==> src/rtl/matmul_pkg.sv <==
// Shared matmul definitions: write-back FSM states, default array geometry and Q-format widths.
package matmul_pkg;

    localparam int unsigned MM_N         = 64;
    localparam int unsigned MM_LANES     = 4;
    localparam int unsigned MM_ACC_WIDTH = 32;
    localparam int unsigned MM_FRAC_BITS = 8;

    localparam int unsigned Q_WIDTH     = 16;
    localparam int unsigned Q_FRAC_BITS = 8;
    localparam int unsigned Q_ADDR_W    = 12;

    typedef enum logic [1:0] {
        WB_IDLE,
        WB_ACCEPT,
        WB_WRITE,
        WB_DONE
    } wb_state_t;

endpackage

==> src/rtl/output_writeback_if.sv <==
// Accumulator-vector input stream and result-memory write port of the write-back stage.
interface output_writeback_if
    import matmul_pkg::*;
#(
    parameter int unsigned DATA_WIDTH = Q_WIDTH,
    parameter int unsigned ADDR_WIDTH = Q_ADDR_W,
    parameter int unsigned LANES      = MM_LANES,
    parameter int unsigned ACC_WIDTH  = MM_ACC_WIDTH
);
    logic                         in_valid;
    logic                         in_ready;
    logic [LANES*ACC_WIDTH-1:0]   in_data;
    logic                         mem_en;
    logic                         mem_we;
    logic [ADDR_WIDTH-1:0]        mem_addr;
    logic [DATA_WIDTH-1:0]        mem_din;

    // master: the write-back stage itself
    modport master (
        input  in_valid, in_data,
        output in_ready, mem_en, mem_we, mem_addr, mem_din
    );

    // slave: compute array feeding vectors and the memory receiving words
    modport slave (
        output in_valid, in_data,
        input  in_ready, mem_en, mem_we, mem_addr, mem_din
    );

endinterface

==> src/rtl/acc_to_q16.sv <==
// Floor-shift a signed accumulator by FRAC_BITS and narrow it to DATA_WIDTH.
// OUTPUT_WB_SAT_EN selects clamping; otherwise the low bits are kept (wrap).
module acc_to_q16 #(
    parameter int unsigned ACC_WIDTH  = 32,
    parameter int unsigned DATA_WIDTH = 16,
    parameter int unsigned FRAC_BITS  = 8
) (
    input  logic [ACC_WIDTH-1:0]  acc,
    output logic [DATA_WIDTH-1:0] q
);
    logic [ACC_WIDTH-1:0] shifted;

    assign shifted = $unsigned($signed(acc) >>> FRAC_BITS);

`ifdef OUTPUT_WB_SAT_EN
    logic [ACC_WIDTH-DATA_WIDTH:0] hi;

    assign hi = shifted[ACC_WIDTH-1:DATA_WIDTH-1];

    // In range exactly when the bits above the target sign bit are pure sign extension
    always_comb begin
        q = shifted[DATA_WIDTH-1:0];
        if (hi != '0 && hi != '1) begin
            q = shifted[ACC_WIDTH-1] ? {1'b1, {(DATA_WIDTH-1){1'b0}}}
                                     : {1'b0, {(DATA_WIDTH-1){1'b1}}};
        end
    end
`else
    logic unused_shift_hi;

    assign unused_shift_hi = ^shifted[ACC_WIDTH-1:DATA_WIDTH];
    assign q               = shifted[DATA_WIDTH-1:0];
`endif

endmodule

==> src/rtl/output_writeback.sv <==
// Drains accumulator vectors into the N x N result memory, one converted lane per cycle, row-major.
// Optional clamping of narrowed words: OUTPUT_WB_SAT_EN (see acc_to_q16).
module output_writeback
    import matmul_pkg::*;
#(
    parameter int unsigned DATA_WIDTH = Q_WIDTH,
    parameter int unsigned ADDR_WIDTH = Q_ADDR_W,
    parameter int unsigned N          = MM_N,
    parameter int unsigned LANES      = MM_LANES,
    parameter int unsigned ACC_WIDTH  = MM_ACC_WIDTH,
    parameter int unsigned FRAC_BITS  = MM_FRAC_BITS
) (
    input  logic                   clk,
    input  logic                   rst_n,
    input  logic                   start,
    output_writeback_if.master     wb,
    output logic                   busy,
    output logic                   done
);
    localparam int unsigned CW = (N > 1) ? $clog2(N) : 1;
    localparam int unsigned LW = (LANES > 1) ? $clog2(LANES) : 1;

    wb_state_t                  state_q, state_n;
    logic [CW-1:0]              row_q, row_n, col_q, col_n;
    logic [LW-1:0]              lane_q, lane_n, lane_idx;
    logic [LANES*ACC_WIDTH-1:0] buf_q, buf_n;
    logic                       last_q, last_n;
    logic                       busy_n, done_n, in_ready_n, mem_en_n;
    logic [ADDR_WIDTH-1:0]      addr_n;
    logic [DATA_WIDTH-1:0]      din_n;
    logic                       load, issue, final_elem;
    logic [ACC_WIDTH-1:0]       conv_acc;
    logic [DATA_WIDTH-1:0]      conv_q;

    // A fresh vector's lane 0 is converted straight from in_data so it is written with no bubble
    assign lane_idx = load ? '0 : lane_q;
    assign conv_acc = load ? wb.in_data[ACC_WIDTH-1:0]
                           : buf_q[int'(lane_q)*ACC_WIDTH +: ACC_WIDTH];

    acc_to_q16 #(
        .ACC_WIDTH  (ACC_WIDTH),
        .DATA_WIDTH (DATA_WIDTH),
        .FRAC_BITS  (FRAC_BITS)
    ) u_conv (
        .acc (conv_acc),
        .q   (conv_q)
    );

    assign final_elem = (row_q == CW'(N-1)) && (col_q == CW'(N-1));

    always_comb begin
        state_n    = state_q;
        row_n      = row_q;
        col_n      = col_q;
        lane_n     = lane_q;
        buf_n      = buf_q;
        last_n     = last_q;
        busy_n     = busy;
        done_n     = 1'b0;
        in_ready_n = 1'b0;
        mem_en_n   = 1'b0;
        addr_n     = wb.mem_addr;
        din_n      = wb.mem_din;
        load       = 1'b0;
        issue      = 1'b0;

        case (state_q)
            WB_IDLE: begin
                if (start) begin
                    row_n      = '0;
                    col_n      = '0;
                    lane_n     = '0;
                    last_n     = 1'b0;
                    busy_n     = 1'b1;
                    in_ready_n = 1'b1;
                    state_n    = WB_ACCEPT;
                end
            end
            WB_ACCEPT: begin
                if (wb.in_valid) load = 1'b1;
                else             in_ready_n = 1'b1;
            end
            WB_WRITE: begin
                // Registered outputs present the write issued on the previous edge
                if (last_q) begin
                    done_n  = 1'b1;
                    state_n = WB_DONE;
                end else if (wb.in_ready) begin
                    if (wb.in_valid) begin
                        load = 1'b1;
                    end else begin
                        in_ready_n = 1'b1;
                        state_n    = WB_ACCEPT;
                    end
                end else begin
                    issue = 1'b1;
                end
            end
            WB_DONE: begin
                busy_n  = 1'b0;
                state_n = WB_IDLE;
            end
            default: state_n = WB_IDLE;
        endcase

        if (load || issue) begin
            if (load) buf_n = wb.in_data;
            mem_en_n   = 1'b1;
            addr_n     = ADDR_WIDTH'(row_q) * ADDR_WIDTH'(N) + ADDR_WIDTH'(col_q);
            din_n      = conv_q;
            lane_n     = (lane_idx == LW'(LANES-1)) ? '0 : lane_idx + 1'b1;
            last_n     = final_elem;
            in_ready_n = (lane_idx == LW'(LANES-1)) && !final_elem;
            state_n    = WB_WRITE;
            if (col_q == CW'(N-1)) begin
                col_n = '0;
                row_n = row_q + 1'b1;
            end else begin
                col_n = col_q + 1'b1;
            end
        end
    end

    always_ff @(posedge clk or negedge rst_n) begin
        if (!rst_n) begin
            state_q     <= WB_IDLE;
            row_q       <= '0;
            col_q       <= '0;
            lane_q      <= '0;
            buf_q       <= '0;
            last_q      <= 1'b0;
            busy        <= 1'b0;
            done        <= 1'b0;
            wb.in_ready <= 1'b0;
            wb.mem_en   <= 1'b0;
            wb.mem_we   <= 1'b0;
            wb.mem_addr <= '0;
            wb.mem_din  <= '0;
        end else begin
            state_q     <= state_n;
            row_q       <= row_n;
            col_q       <= col_n;
            lane_q      <= lane_n;
            buf_q       <= buf_n;
            last_q      <= last_n;
            busy        <= busy_n;
            done        <= done_n;
            wb.in_ready <= in_ready_n;
            wb.mem_en   <= mem_en_n;
            wb.mem_we   <= mem_en_n;
            wb.mem_addr <= addr_n;
            wb.mem_din  <= din_n;
        end
    end

endmodule

==> src/flat_wrapper.sv <==
// flat-port wrapper written by rule: the top's interface ports become plain ports
module output_writeback_flat import matmul_pkg::*;
#(
    parameter int unsigned DATA_WIDTH = Q_WIDTH,
    parameter int unsigned ADDR_WIDTH = Q_ADDR_W,
    parameter int unsigned N          = MM_N,
    parameter int unsigned LANES      = MM_LANES,
    parameter int unsigned ACC_WIDTH  = MM_ACC_WIDTH,
    parameter int unsigned FRAC_BITS  = MM_FRAC_BITS
)
  (clk, rst_n, start, busy, done, wb_in_valid, wb_in_data, wb_in_ready, wb_mem_en, wb_mem_we, wb_mem_addr, wb_mem_din);
  output_writeback_if #(.DATA_WIDTH(DATA_WIDTH), .ADDR_WIDTH(ADDR_WIDTH), .LANES(LANES), .ACC_WIDTH(ACC_WIDTH)) wb_i ();
  input  logic clk;
  input  logic rst_n;
  input  logic start;
  output logic busy;
  output logic done;
  input wire logic [$bits(wb_i.in_valid)-1:0] wb_in_valid;
  input wire logic [$bits(wb_i.in_data)-1:0] wb_in_data;
  output wire logic [$bits(wb_i.in_ready)-1:0] wb_in_ready;
  output wire logic [$bits(wb_i.mem_en)-1:0] wb_mem_en;
  output wire logic [$bits(wb_i.mem_we)-1:0] wb_mem_we;
  output wire logic [$bits(wb_i.mem_addr)-1:0] wb_mem_addr;
  output wire logic [$bits(wb_i.mem_din)-1:0] wb_mem_din;
  assign wb_i.in_valid = wb_in_valid;
  assign wb_i.in_data = wb_in_data;
  assign wb_in_ready = wb_i.in_ready;
  assign wb_mem_en = wb_i.mem_en;
  assign wb_mem_we = wb_i.mem_we;
  assign wb_mem_addr = wb_i.mem_addr;
  assign wb_mem_din = wb_i.mem_din;
  output_writeback #(.DATA_WIDTH(DATA_WIDTH), .ADDR_WIDTH(ADDR_WIDTH), .N(N), .LANES(LANES), .ACC_WIDTH(ACC_WIDTH), .FRAC_BITS(FRAC_BITS)) u_core (.clk(clk), .rst_n(rst_n), .start(start), .wb(wb_i), .busy(busy), .done(done));
endmodule
==> config.mk <==
export PLATFORM = asap7
export DESIGN_NAME = output_writeback_flat
export DESIGN_NICKNAME = d
export VERILOG_FILES = /design/src/rtl/matmul_pkg.sv /design/src/rtl/output_writeback_if.sv /design/src/rtl/acc_to_q16.sv /design/src/rtl/output_writeback.sv /design/src/flat_wrapper.sv
export SDC_FILE = /design/constraint.sdc
export NUM_CORES = 1
export LEC_CHECK = 0
export BUFFER_PORTS_ARGS = -buffer_cell BUFx4_ASAP7_75t_R
export CORE_MARGIN = 2
export CORE_UTILIZATION = 56
export CORNER = BC
export CTS_BUF_LIST = BUFx2_ASAP7_75t_R
export DETAILED_ROUTE_END_ITERATION = 8
export PLACE_DENSITY_LB_ADDON = 0.15
export SYNTH_ARGS = -nofsm -noshare
export SYNTH_HDL_FRONTEND = slang
export SYNTH_SLANG_ARGS = --single-unit
export TNS_END_PERCENT = 30
==> constraint.sdc <==
# times in ps, capacitances in fF
create_clock -name clk -period 250 [get_ports clk]
set_input_delay 37.5 -clock clk [delete_from_list [all_inputs] [get_ports clk]]
set_output_delay 37.5 -clock clk [all_outputs]
set_load 5 [all_outputs]
Word-level counts from Yosys, hierarchy flattened:

Cells that the tools add are included.

* register bits after elaboration: 177
* latch bits: 0
* RAM bits: 0
* ROM bits: 0
* input port bits: 132
* output and inout bits: 33
* logic and storage cells: 81
* memories kept: 0

* add/subtract/negate cells: 4
* multipliers: 0
* div/mod/pow operators: 0
* magnitude comparators: 0
* eq/ne operators: 10
* shift-type cells: 1
* multiplexer cells: 41
* bitwise logic cells: 0
* reductions and logical operators: 13

Operators with widths (count)
* indexed part select 128 x 8 -> 24 bit: 1
* two-way mux 6 bit: 8
* two-way mux 24 bit: 1
* two-way mux 2 bit: 10
* two-way mux 1 bit: 18
* adder 12 x 6 -> 12 bit: 1
* adder 6 x 1 -> 6 bit, second input constant: 2
* equality test 6 bit, second input constant: 2
* equality test 2 bit, second input constant: 3
* case mux 2 bit (3 select lines): 1
* AND reduction 2 bit: 3
* nonzero test 2 bit: 3
* inequality test 4 x 1 -> 1 bit, second input constant: 1
* inequality test 4 x 2 -> 1 bit, second input constant: 1
* case mux 1 bit (2 select lines): 2
* AND reduction 4 bit: 1
* nonzero test 4 bit: 1
* inequality test 3 x 2 -> 1 bit, second input constant: 1
* case mux 1 bit (3 select lines): 1
* adder 2 x 1 -> 2 bit, second input constant: 1
* equality test 2 x 1 -> 1 bit, second input constant: 1
* logical AND 1 bit: 2
* zero test 2 bit: 1
* inequality test 2 bit, second input constant: 1
* 2 further kinds: 2

Longest topological paths before layout:

Gate-level depths: netlist (run 1).

* word-level depth: 8
* gate-level depth with buffers: 9
* depth with buffers taken out: 6

By module:

Synthesis (run 1) repeated with hierarchy kept, for this count alone.

* cell total of the unflattened synthesis: 1017
* area total of the unflattened synthesis: 138.641 sq um

Modules (own cells, without submodules)
* output_writeback: instances 1, cells each 1001, area each 137.475 sq um, seq. area each 67.097 sq um
* acc_to_q16: instances 1, cells each 16, area each 1.166 sq um, seq. area each 0.000 sq um

Worst setup path after synthesis (run 1):

Ideal clock, no wire load.

* kind: register to register
* start point: register u_core.state_q[0]
* end point: register u_core.col_q[4]
* setup time: 14.6 ps
* arrival: 176.3 ps
* path slack: 59.0 ps
* cell stages (with the launch flop): 9
* buffers on the path: 2
* clock period less this slack: 191.0 ps
* cell sequence: DFFASRHQNx1 BUFx6f INVx1 AND3x1 NOR2x2 INVx4 BUFx12f AND3x1 AO21x2

* longest elaborated chain between the ends: 5
* elaborated cells on any way between the ends: 10
* those cells by class: 2 x eq/ne; 3 x mux; 5 x reduce/logical

RTL lines
* start, declared: line output_writeback.sv:23 `wb_state_t state_q, state_n;`
* start signal, assigned: line output_writeback.sv:140 `state_q <= state_n;`
* equality test 2 bit or equality test 2 x 1 -> 1 bit (tied branches): line output_writeback.sv:67 `case (state_q)`
* case mux 1 bit (2 select lines) or two-way mux 1 bit (tied branches): line output_writeback.sv:67
* logical OR 1 bit: line output_writeback.sv:106 `if (load || issue) begin`
* nonzero test 2 bit (no source line)
* AND reduction 2 bit (no source line)
* end signal, assigned: line output_writeback.sv:142 `col_q <= col_n;`
* end, declared: line output_writeback.sv:24 `logic [CW-1:0] row_q, row_n, col_q, col_n;`

Parallel ways exist; a longest one is shown, timed or not.
A chain may end at the register's enable or synchronous reset.

Final worst setup path (run 1):

* start point: register u_core.state_q[1]
* end point: register u_core.wb.mem_addr[8] (netlist name)

* longest elaborated chain between the ends: 3
* elaborated cells on any way between the ends: 5
* those cells by class: 2 x eq/ne; 2 x mux; 1 x reduce/logical

RTL lines (line)
* equality test 2 bit or equality test 2 x 1 -> 1 bit (tied branches): output_writeback.sv:67
* case mux 1 bit (2 select lines) or two-way mux 1 bit (tied branches): output_writeback.sv:67
* logical OR 1 bit (*): output_writeback.sv:106

Every way passes the cells marked *; elsewhere a longest branch is shown, timed or not.

==> run summary, run 1 <==
The leakage dissipation was 0.0506 uW; the cell depth of the worst flop-to-flop path was 7. The tools report the number of buffers added to fix hold violations after cts as 50. Of the cells placed in the final design, the portion with a size suffix greater than 1 is 37.9%.

The count of input and output buffers was 100. For the setup slack of the most critical reg-to-reg path, the log shows 9 ps. The wire length of the first global-routing pass was 2940 um. STA puts the critical path data arrival time at 285 ps. The endpoint class of the critical path was a register.

For the initial cell density of the core, the log shows 57.0%. The pin slew with the least headroom to its limit was 116 ps; the placed wire-length estimate after detailed placement was 1310 um. After global routing the overflow that remains totals 0. The logs give 1550 uW for the net switching power and 0 for the quantity of gates resized following cts. Setup repair after global routing left no endpoint under its margin. The logs give 0 for the count of final max-slew check failures and 0 ps for the post-route setup TNS. The routability congestion estimate from global placement came out at 0.561. The layout overhead on the synthesized area is 25.3%. For hold timing, the worst endpoint is u_core.buf_q[48]$_DFFE_PN0P_. In this run the power density over the cells is 35,900 nW/um2.

The clock passes through at most 2 buffers. Class of the tightest hold or removal check: input port to register. The clock network burns 9.5% of the power. For this run, design rule violations remaining after detail routing come to 0. The tool flagged a number of max-cap violations equal to 0. The fraction of power spent switching nets was 40.5%; the number of nets in the finished design was 969. The highest attainable clock frequency is 4.14 GHz, and the total of warnings raised by yosys is 1. The number of buffers created by CTS came out at 17. The number of hold violations in the final report was 0; the cell count of the worst hold path was 3. The post-route antenna net violation count is 0.

The count of mapped cells out of synthesis came out at 574. The run finished with clean final reports. The area enclosed by the die boundary is 266 um2.

Clock tree synthesis selected as its root buffer the cell BUFx2. The clock reaches the later pin of the worst-skew pair after 58 ps. The clock arrives with 5.01 ps of skew.

The first routing iteration left 222 violations. Buffers added to address setup during post-CTS repair amount to 0. The synthesized netlist occupies a cell area of 85.0 um2. The max-slew headroom at the worst pin is 63.8%, and the peak fanout along the critical path is 23. The H-tree was split into 4 levels. The die is 16.3 um wide. The region available for standard cell placement spans 149 um2. The final critical delay including setup and external delays works out to 241 ps. Count of non-filler cells in the finished layout: 938. In the global route stage, overall resource usage came out at 8.52%.

After detailed placement, the design holds a cell count of 855. Summed over all layers, the routed wires come to 1820 um. The flop and latch count out of synthesis is 113. The tools report the logic gate share of total power as 56.0%. In this run the most critical hold path is launched from wb_in_data[48]. The maximum vdd ir drop is 8070 uV, and the antenna diode count is 0. Across all layers, the routed design uses 6,232 vias.

For the data required time at the worst endpoint, the log shows 293 ps. The row count was 45; the average wire per cell in the routed design was 1.94 um. Before antenna repair, the detailed router went through 4 iterations. The startpoint identified for the worst register-to-register timing path is u_core.state_q[1]$_DFFE_PN0P_. The internal cell power is 2280 uW. The worst register-to-register path ends at u_core.wb.mem_addr[8]$_DFFE_PN0P_.

The tools report the number of sinks on the clock net as 113. The tools report the startpoint type of the worst setup path as a register. The clock transition at the register clock pins on the worst setup and hold paths after CTS was 22 ps. For the fraction of power consumed by sequential logic, the log shows 34.5%. The tools report the setup-violating endpoint count in the final report as 0.

The number of top-level pins was 165. In this run, distinct cell masters in the synthesized netlist total 35. A synthesized cell averages 0.148 um2. Using the TritonRoute via totals, the vias-per-cell ratio works out to 6.64.

Of the synthesized area, sequential elements account for 50.4%. Entering global routing, the biggest net connects 50 pins. The critical path in this run is classified as register to register.

The die span in y is 16.3 um, and the via count of the first global-routing pass is 5,731. TritonCTS built the clock tree. The period utilization came out at 96.5%.
## cell usage after synthesis
cell type | count | area [um2]
OR3x1 | 14 | 1.22
TIEHIx1 | 1 | 0.0437
NAND2x1 | 55 | 4.81
BUFx3 | 8 | 0.700
NOR2x2 | 1 | 0.146
AO22x2 | 1 | 0.146
BUFx4f | 2 | 0.233
XOR2x2 | 3 | 0.481
BUFx6f | 9 | 1.31
AND2x2 | 18 | 1.57
AOI21x1 | 4 | 0.467
AND4x1 | 1 | 0.102
OR5x1 | 1 | 0.117
OR2x2 | 2 | 0.175
OR4x1 | 5 | 0.510
AO21x1 | 57 | 4.99
INVx4 | 2 | 0.175
NOR3x1 | 2 | 0.321
BUFx12f | 2 | 0.525
OA21x2 | 47 | 4.80
AO21x2 | 3 | 0.306
AND3x1 | 21 | 1.84
AO32x1 | 1 | 0.117
DFFASRHQNx1 | 113 | 42.8
BUFx2 | 20 | 1.46
OAI21x1 | 19 | 2.22
NOR2x1 | 26 | 2.27
AOI22x1 | 1 | 0.146
INVx1 | 76 | 3.32
AO31x2 | 1 | 0.233
AO22x1 | 1 | 0.131
OA211x2 | 37 | 4.32
OAI22x1 | 17 | 2.48
NAND2x2 | 1 | 0.146
AND2x4 | 2 | 0.292
## metal layers
layer,global-route usage (%),wire [um],up-vias
M7,0,0,-
M4,3.17,203,77
M2,20.2,679,3392
M5,2.54,68,0
M3,15.9,873,438
M6,0,0,0
M1,-,-,2325
## area by class of cell
type / count / area [um2]
Clock buffer: 19 / 1.39
Tie cell: 113 / 4.94
Tap cell: 90 / 2.62
Timing Repair Buffer: 173 / 16.2
Multi-Input combinational cell: 341 / 34.4
Sequential cell: 113 / 42.8
Inverter: 78 / 3.50
Clock inverter: 11 / 0.671
Fill cell: 737 / 42.5
## kinds of logic (layout without fill, tap and decap cells)
group           Yosys count  after routing  synth area share (%)
xor+xnor                  3              3                 0.566
flops                   113            113                  50.4
compound gates          189            189                  23.9
simple gates            149            149                  15.9
buf+inv                 119            281                  9.10
other cells               1            113                0.0515
## worst max-delay path, cell delays in order (launching register included)
cell         delay, ps
DFFASRHQNx1         68
INVx4               16
OA211x2             46
NOR2x2              16
INVx4               21
BUFx3               28
NAND2x1             10
OA21x2              17
## worst max path at each step
| stage | start | endpoint | slack (ps) | cells after the start |
|---|---|---|---|---|
| global route | u_core.state_q[1]$_DFFE_PN0P_ | u_core.wb.mem_addr[8]$_DFFE_PN0P_ | 0.8 | 7 |
| global placement | u_core.state_q[1]$_DFFE_PN0P_ | u_core.wb.mem_addr[8]$_DFFE_PN0P_ | 19 | 7 |
| CTS | u_core.state_q[1]$_DFFE_PN0P_ | u_core.wb.mem_addr[8]$_DFFE_PN0P_ | 10 | 7 |
| detailed placement | u_core.state_q[1]$_DFFE_PN0P_ | u_core.wb.mem_addr[8]$_DFFE_PN0P_ | 15 | 7 |
| finish | u_core.state_q[1]$_DFFE_PN0P_ | u_core.wb.mem_addr[8]$_DFFE_PN0P_ | 9 | 7 |
| floorplan | u_core.state_q[0]$_DFFE_PN0P_ | u_core.col_q[4]$_DFFE_PN0P_ | 59 | 8 |
## placed cells by master (no fill, tap or decap), drive strengths merged
cell | Yosys | routed
OAI22 | 17 | 17
OA21 | 47 | 47
AND2 | 20 | 20
NAND2 | 56 | 56
NOR2 | 27 | 27
AO32 | 1 | 1
OA211 | 37 | 37
AND3 | 21 | 21
INV | 78 | 89
OAI21 | 19 | 19
OR5 | 1 | 1
AO21 | 60 | 60
AO31 | 1 | 1
XOR2 | 3 | 3
DFFASRHQN | 113 | 113
BUF | 41 | 192
AOI22 | 1 | 1
AND4 | 1 | 1
NOR3 | 2 | 2
AOI21 | 4 | 4
OR3 | 14 | 14
OR2 | 2 | 2
OR4 | 5 | 5
TIEHI | 1 | 113
AO22 | 2 | 2
## per-stage QoR
stage	util (%)	hold WS (ps)	power, uW	instance area [um2]	setup slack [ps]
4_1_cts	71.3	1.07	3830	106	10.5
3_5_place_dp	67.5	38.6	3460	101	14.5
6_report	71.5	5.04	3820	106	8.72
3_3_place_gp	67.5	38.4	3420	101	19.2
2_1_floorplan	-	20.6	3140	89.9	59.0
5_1_grt	71.5	-0.120	3960	106	0.776
## state kept, by name, indices dropped and copies added (netlist names)
register,cells
u_core.col_q,6
u_core.state_q,2
u_core.wb.mem_en,1
u_core.last_q,1
u_core.wb.mem_din,16
u_core.lane_q,2
u_core.done,1
u_core.wb.mem_addr,12
u_core.buf_q,64
u_core.wb.in_ready,1
u_core.row_q,6
u_core.busy,1
## power groups by stage
stage                     Clock, uW  Sequential (uW)  Combinational (uW)
after detailed placement          0             1340                2120
after floorplan                   0             1310                1830
after CTS                       368             1320                2140
after global routing            388             1340                2230
final                           364             1320                2140
after global placement            0             1330                2090
Note: power is estimated with default switching activity, not from simulation.
==> run 2: changes to the inputs <==
- clock period: 250 -> 270 ps (I/O delays scaled with it)
==> run 2 against run 1 <==
Non-clock buffer count down 8. Sequential share of layout area up 0.30 points. Clock power down 8.0%. Die area unchanged. Clock skew down 0.45 ps. Critical endpoint is now u_core.wb.mem_din[14]$_DFFE_PN0P_. Final area down 0.74%. Core utilization down 0.53 points. Fmax down 6.1%. Critical path type unchanged. Combinational power down 8%. Flip-flop and latch count unchanged. Critical path depth down 1.
==> run summary, run 2 (same netlist as run 1, synthesis figures left out) <==
Number of top-level pins: 165. The data required time at the worst endpoint was 313 ps; the worst path arrival time was 299 ps. The proportion of power drawn by the clock network was 9.5%. The largest registers in the layout are u_core.buf_q (64), u_core.wb.mem_din (16), u_core.wb.mem_addr (12).

For this run the aggregate overflow at the end of global routing stands at 0. After clock tree synthesis, the clock-pin slew on the worst setup and hold paths is 22 ps. Across the run, the number of max-cap violations was 0. In this run switching power makes up 40.6% of total power. The count of input and output buffers is 100. On the critical path, the stage with the largest delay is an instance of DFFASRHQNx1. The launching instance or port of the critical path is u_core.state_q[0]$_DFFE_PN0P_.

The congestion estimate from routability-driven global placement came to 0.571. Combinational cells account for 55.8% of the total power. The final critical path takes up 95.1% of the cycle. For the worst flop-to-flop path, the logic depth is 6. Counting along the longest clock path gives a buffer depth of 2. The maximum vdd ir drop was 7450 uV. The tools report the buffer cell driving the clock tree root as BUFx2. Cell type group with the largest total delay on the critical path: compound AO/OA/AOI/OAI gates.

In this run the critical register-to-register path is captured at u_core.wb.mem_din[14]$_DFFE_PN0P_. The floorplan has 45 rows. The logs give 780 for the filler cell count in the final layout and 106 um2 for the final design area excluding fillers.

For the wire length of the first global-routing pass, the log shows 2910 um. Traced cell by cell, the critical path runs through INVx1, AO22x2, NAND2x2, BUFx6f, OA211x2, OAI22x1. Class of the tightest hold or removal check: input port to async pin. The H-tree generated during clock tree synthesis spans 4 levels. The tools report the post-place setup slack as 37.9 ps. The total buffers and inverters traversed by the critical path was 2; the via count of the first global-routing pass was 5,741. In the layout the commonest cells are 113 x DFFASRHQNx1, 113 x TIEHIx1, 100 x BUFx4, 76 x INVx1, 69 x BUFx2. In the final timing run, aggregate negative setup slack is 0 ps. The die covers 266 um2. Summed over all layers, the routed wires come to 1820 um.

For this configuration, the core starts out at a cell density of 57.0%. Detailed placement ended at an HPWL of 1270 um. The run finished with clean final reports.

The overall routing resource usage was 8.47%. For the quantity of gates resized following cts, the log shows 0. The count of unresolved DRC violations after routing came out at 0. Using the TritonRoute via totals, the vias-per-cell ratio works out to 6.64.

In the final layout, flip-flops and latches occupy 42.8 um2. The analysis attributes to net switching a power of 1430 uW. Buffers inserted during clock tree synthesis total 17. STA classifies the critical path endpoint as a register. Across all register-to-register paths, the minimum setup slack is 13 ps.

Setup-violating endpoint count in the final report: 0. At the end of the flow, the number of nets in the layout was 961. Post-layout worst setup margin: 13.1 ps. The power density of the placed cells was 33,300 nW/um2; the leakage dissipation was 0.0499 uW. Entering global routing, the biggest net connects 68 pins. The count of non-filler cells in the finished layout was 930; the clock latency of the later-clocked register in the worst-skew pair was 57 ps. The run gives 4 as the number of detailed-route iterations in the first pass.

The routed design could run at a clock period as short as 257 ps. The die span in y is 16.3 um, and the layout overhead on the synthesized area is 24.4%. The register containing the most flip-flops in the final layout was u_core.buf_q.

TritonCTS built the clock tree. Dividing the detail-routed wire length by the instance count gives 1.95 um. The critical path class was register to register. The count of routing violations after the opening detailed-route iteration was 255; the internal cell power was 2090 uW.

Setup repair after global routing left no endpoint under its margin. The die is 16.3 um wide. Along the worst path, the maximum fanout reaches 52. The fraction of layout cells with a size suffix above 1 is 37.3%.

The antenna diode count is 0. The clock net in this run drives a total of 113 sinks. The worst register-to-register path begins at u_core.state_q[0]$_DFFE_PN0P_.

Based on the critical path, the design can be clocked at up to 3.89 GHz. Per report_power, the sequential group accounts for 34.7% of the total. The register with the most flip-flops in the layout has 64 of them. The worst pin sits at a relative slew slack of 47.9%.

The tools report the count of final max-slew check failures as 0. The tools report the startpoint type of the worst setup path as a register. At the pin with the least slew margin, the transition time is 167 ps. Across the routed clock network, the largest skew measured is 4.56 ps.

For the post-detailed-placement cell area, the log shows 100 um2. The post-route antenna net violation count came out at 0. In this run the standard cell core region covers 149 um2.

For this block, the via count after detailed routing is 6,176. Summing all multi-input logic gate instances after layout gives 34.4 um2. Once placement completed, the tool counted placed cells totaling 850.

The delay contributed by the slowest stage of the critical path is 66 ps, and the number of hold violations in the final report is 0.
==> run 2: cell count changes in the layout (fill, tap and decap cells not counted) <==
cell    previous run  this run
INVx3              2         1
INVx2              9        10
BUFx3             14        11
BUFx6f             6         4
BUFx2             72        69
==> run 2: worst register-to-register path: cells and delay by family, from the launching register on <==
kind / cells / stage delay [ps]
DFF: 1 / 66
and+or+nand+nor: 1 / 11
buffers and inverters: 2 / 51
AOI/OAI and AO/OA: 3 / 116
==> run 2: worst max-delay path by stage <==
stage	to	slack, ps	cells after the start
final	u_core.wb.mem_din[14]$_DFFE_PN0P_	13	6
after global routing	u_core.wb.mem_din[8]$_DFFE_PN0P_	16	6
after CTS	u_core.wb.mem_din[12]$_DFFE_PN0P_	34	7
after detailed placement	u_core.wb.mem_din[12]$_DFFE_PN0P_	38	7
after global placement	u_core.wb.mem_din[14]$_DFFE_PN0P_	40	7
after floorplan	u_core.col_q[4]$_DFFE_PN0P_	79	8
==> run 2: what timing repair did <==
| action | in CTS | in global routing |
|---|---|---|
| hold buffers | 41 | 9 |
| endpoints found under the setup margin | 0 | 0 |
| setup buffers | 0 | 0 |
| endpoints found under the hold margin | 47 | 18 |
==> run 2: final cells by class <==
| type | count | share of cell area (%) |
|---|---|---|
| repair buffers | 165 | 14.6 |
| flip-flops and latches | 113 | 40.5 |
| multi-input cells | 341 | 32.5 |
| clock buffers | 19 | 1.31 |
| well taps | 90 | 2.48 |
| inverters | 78 | 3.31 |
| clock inverters | 11 | 0.621 |
| tie cells | 113 | 4.68 |
==> run 2: metal layers <==
metal | vias to the layer above | wire (um) | track usage [%]
M3 | 456 | 853 | 15.8
M7 | - | 0 | 0
M5 | 0 | 77 | 3.19
M6 | 0 | 0 | 0
M1 | 2309 | - | -
M4 | 66 | 221 | 2.97
M2 | 3345 | 666 | 19.7
==> run 2: per-stage QoR <==
step	util (%)	total power [uW]	hold slack, ps
floorplan	-	2910	23.6
global placement	67.1	3150	38.4
detailed placement	67.1	3180	38.5
CTS	70.5	3520	0.0227
global route	71.0	3640	2.50
finish	71.0	3520	3.92
==> run 2: power by group through the flow <==
stage | Combinational [uW] | Sequential (uW) | Clock (uW)
finish | 1970 | 1220 | 335
global route | 2050 | 1240 | 358
CTS | 1960 | 1220 | 339
detailed placement | 1940 | 1240 | 0
global placement | 1920 | 1240 | 0
floorplan | 1700 | 1210 | 0
==> run 3: changes to the inputs <==
- CORE_UTILIZATION: 56 -> 49
==> run 3 against run 2 <==
Clock skew grew 0.57 ps. Global-route usage fell by 1.1 points. Critical path depth is the same. Core utilization down 8.1 points. Setup slack improved by 11 ps. Sequential power hardly changed. Clock power up 13%. Largest power group unchanged.
==> run summary, run 3 (same netlist as run 1, synthesis figures left out) <==
The run gives 36.0 ps as the post-place setup slack. Ranked by flip-flop count, first place goes to u_core.buf_q. The worst setup path is launched from a register.

The count of final max-slew check failures is 0, and the via density per instance is 6.50. The antenna diode count came out at 0. Of all nets on the critical path, the largest fanout is 53.

From synthesis to final layout, the design area changed by 25.3%. In the layout the commonest cells are 113 x DFFASRHQNx1, 113 x TIEHIx1, 100 x BUFx4, 76 x INVx1, 67 x BUFx2. The period utilization was 90.9%. The die is 17.2 um tall.

The power density of the placed cells came out at 33,500 nW/um2. The number of sinks on the clock net is 113, and the via count of the first global-routing pass is 5,623. The total number of vias was 6,106. The run finished with clean final reports.

After global routing the overflow that remains totals 0. The logs give 295 um2 for the area enclosed by the die boundary and 313 ps for the data required time at the worst endpoint. Once routing completed, OpenROAD measured the worst setup slack at 24.4 ps. The number of max-cap violations came out at 0.

Buffers inserted during clock tree synthesis total 17. The tools report the routability congestion estimate from global placement as 0.580. The number of detailed-route iterations in the first pass is 4. Across every metal layer, demand over resource in global routing totals 7.41%.

The buffers inserted during post-CTS setup optimization is 0. The post-route antenna net violation count was 0; the count of unresolved DRC violations after routing was 0. The first global-routing pass estimated 2880 um of wire.

The leakage dissipation was 0.0505 uW. TritonCTS built the clock tree. The row count was 48; the final critical delay including setup and external delays was 246 ps.

The worst register-to-register path has a depth of 6. The register with the most flip-flops in the layout has 64 of them. Setup repair after global routing left no endpoint under its margin.

The clock latency of the later-clocked register in the worst-skew pair was 58 ps; the worst path arrival time was 289 ps. Critical path class: register to register. Max-slew headroom at the worst pin: 50.8%.

The H-tree was split into 4 levels. The setup-violating endpoint count in the final report was 0; the total detailed-routing wirelength was 1810 um. The tools report the number of hold violations in the final report as 0.

165 I/O pins were placed. For this configuration, the core starts out at a cell density of 50.2%. Entering global routing, the biggest net connects 64 pins. The worst hold path belongs to the class input port to async pin. The clock transition at the register clock pins on the worst setup and hold paths after CTS is 27 ps. Port buffering added 100 buffers. The fraction of layout cells with a size suffix above 1 was 37.5%; the highest attainable clock frequency was 4.07 GHz.

Dividing the detail-routed wire length by the instance count gives 1.93 um. Fill cells in the final layout number 915. For the final database, setup skew stands at 5.13 ps. Detailed placement ended at an HPWL of 1300 um. For the maximum vdd ir drop, the log shows 8720 uV. The worst setup path is captured at a register. After floorplanning, the core was sized to cover 169 um2. For this run, the post-layout net count is 962. CTS placed an instance of BUFx2 at the clock tree root. The largest registers in the layout are u_core.buf_q (64), u_core.wb.mem_din (16), u_core.wb.mem_addr (12). Number of buffers between clock root and the deepest sink: 2. The width of the die is 17.2 um, and the count of routing violations after the opening detailed-route iteration is 168. Pin slew with the least headroom to its limit: 158 ps.

Setup total negative slack on the finished layout was measured at 0 ps. For the worst slack on hold paths, the log shows 2.74 ps.
[run 3: changes by cell type in the layout (fill, tap and decap cells not counted)]
cell	previous run	this run
BUFx3	11	10
INVx4	2	11
BUFx6f	4	6
INVx2	10	4
INVx3	1	2
BUFx2	69	67
[run 3: final timing paths]
check | start | endpoint | slack (ps)
worst max-delay path | u_core.state_q[0]$_DFFE_PN0P_ | u_core.wb.mem_din[11]$_DFFE_PN0P_ | 24
worst min-delay path | rst_n | u_core.wb.mem_en$_DFF_PN0_ | 3
worst min register to register | u_core.wb.mem_din[11]$_DFFE_PN0P_ | u_core.wb.mem_din[11]$_DFFE_PN0P_ | 39
min in group clk | wb_in_data[48] | u_core.buf_q[48]$_DFFE_PN0P_ | 6
worst max register to register | u_core.state_q[0]$_DFFE_PN0P_ | u_core.wb.mem_din[11]$_DFFE_PN0P_ | 24
max in group asynchronous | rst_n | u_core.state_q[0]$_DFFE_PN0P_ | 191
[run 3: cell type report]
cell class              instances  area, um2  area share (%)
clock buffers                  17       1.24            1.16
clock inverters                15       1.17            1.10
inverters                      78       3.50            3.29
multi-input cells             341       34.4            32.3
flip-flops and latches        113       42.8            40.2
well taps                      96       2.80            2.63
tie cells                     113       4.94            4.64
repair buffers                166       15.6            14.7
[run 3: power by group]
part	switching, uW	total (uW)	internal [uW]	leakage [uW]
logic	990	1960	970	0.0358
clock network	264	377	113	0.00155
registers	208	1230	1030	0.0131
total	1460	3570	2110	0.0505
[run 3: per-layer routing]
layer	up-vias	global-route usage (%)	routed length (um)
M1	2313	-	-
M2	3371	17.4	720
M3	356	13.7	854
M4	66	2.87	169
M5	0	2.48	67
M6	0	0	0
M7	-	0	0
[run 3: what timing repair did]
action,CTS,global route
endpoints found under the setup margin,0,0
hold buffers,48,2
resized for setup,0,0
hold endpoints to repair,65,4
[run 3: per-stage QoR]
step / instances / util [%] / cell area (um2) / power [uW]
after global placement: 857 / 59.3 / 100 / 3170
after global routing: 939 / 62.8 / 106 / 3700
after CTS: 937 / 62.8 / 106 / 3580
after detailed placement: 857 / 59.3 / 100 / 3200
after floorplan: 686 / - / 89.9 / 2910
final: 939 / 62.8 / 106 / 3570
[run 3: critical path, stage by stage, from the launching register on]
cell	delay, ps
DFFASRHQNx1	66
INVx1	27
AO22x2	32
NAND2x2	11
BUFx6f	31
OA211x2	44
OAI22x1	11
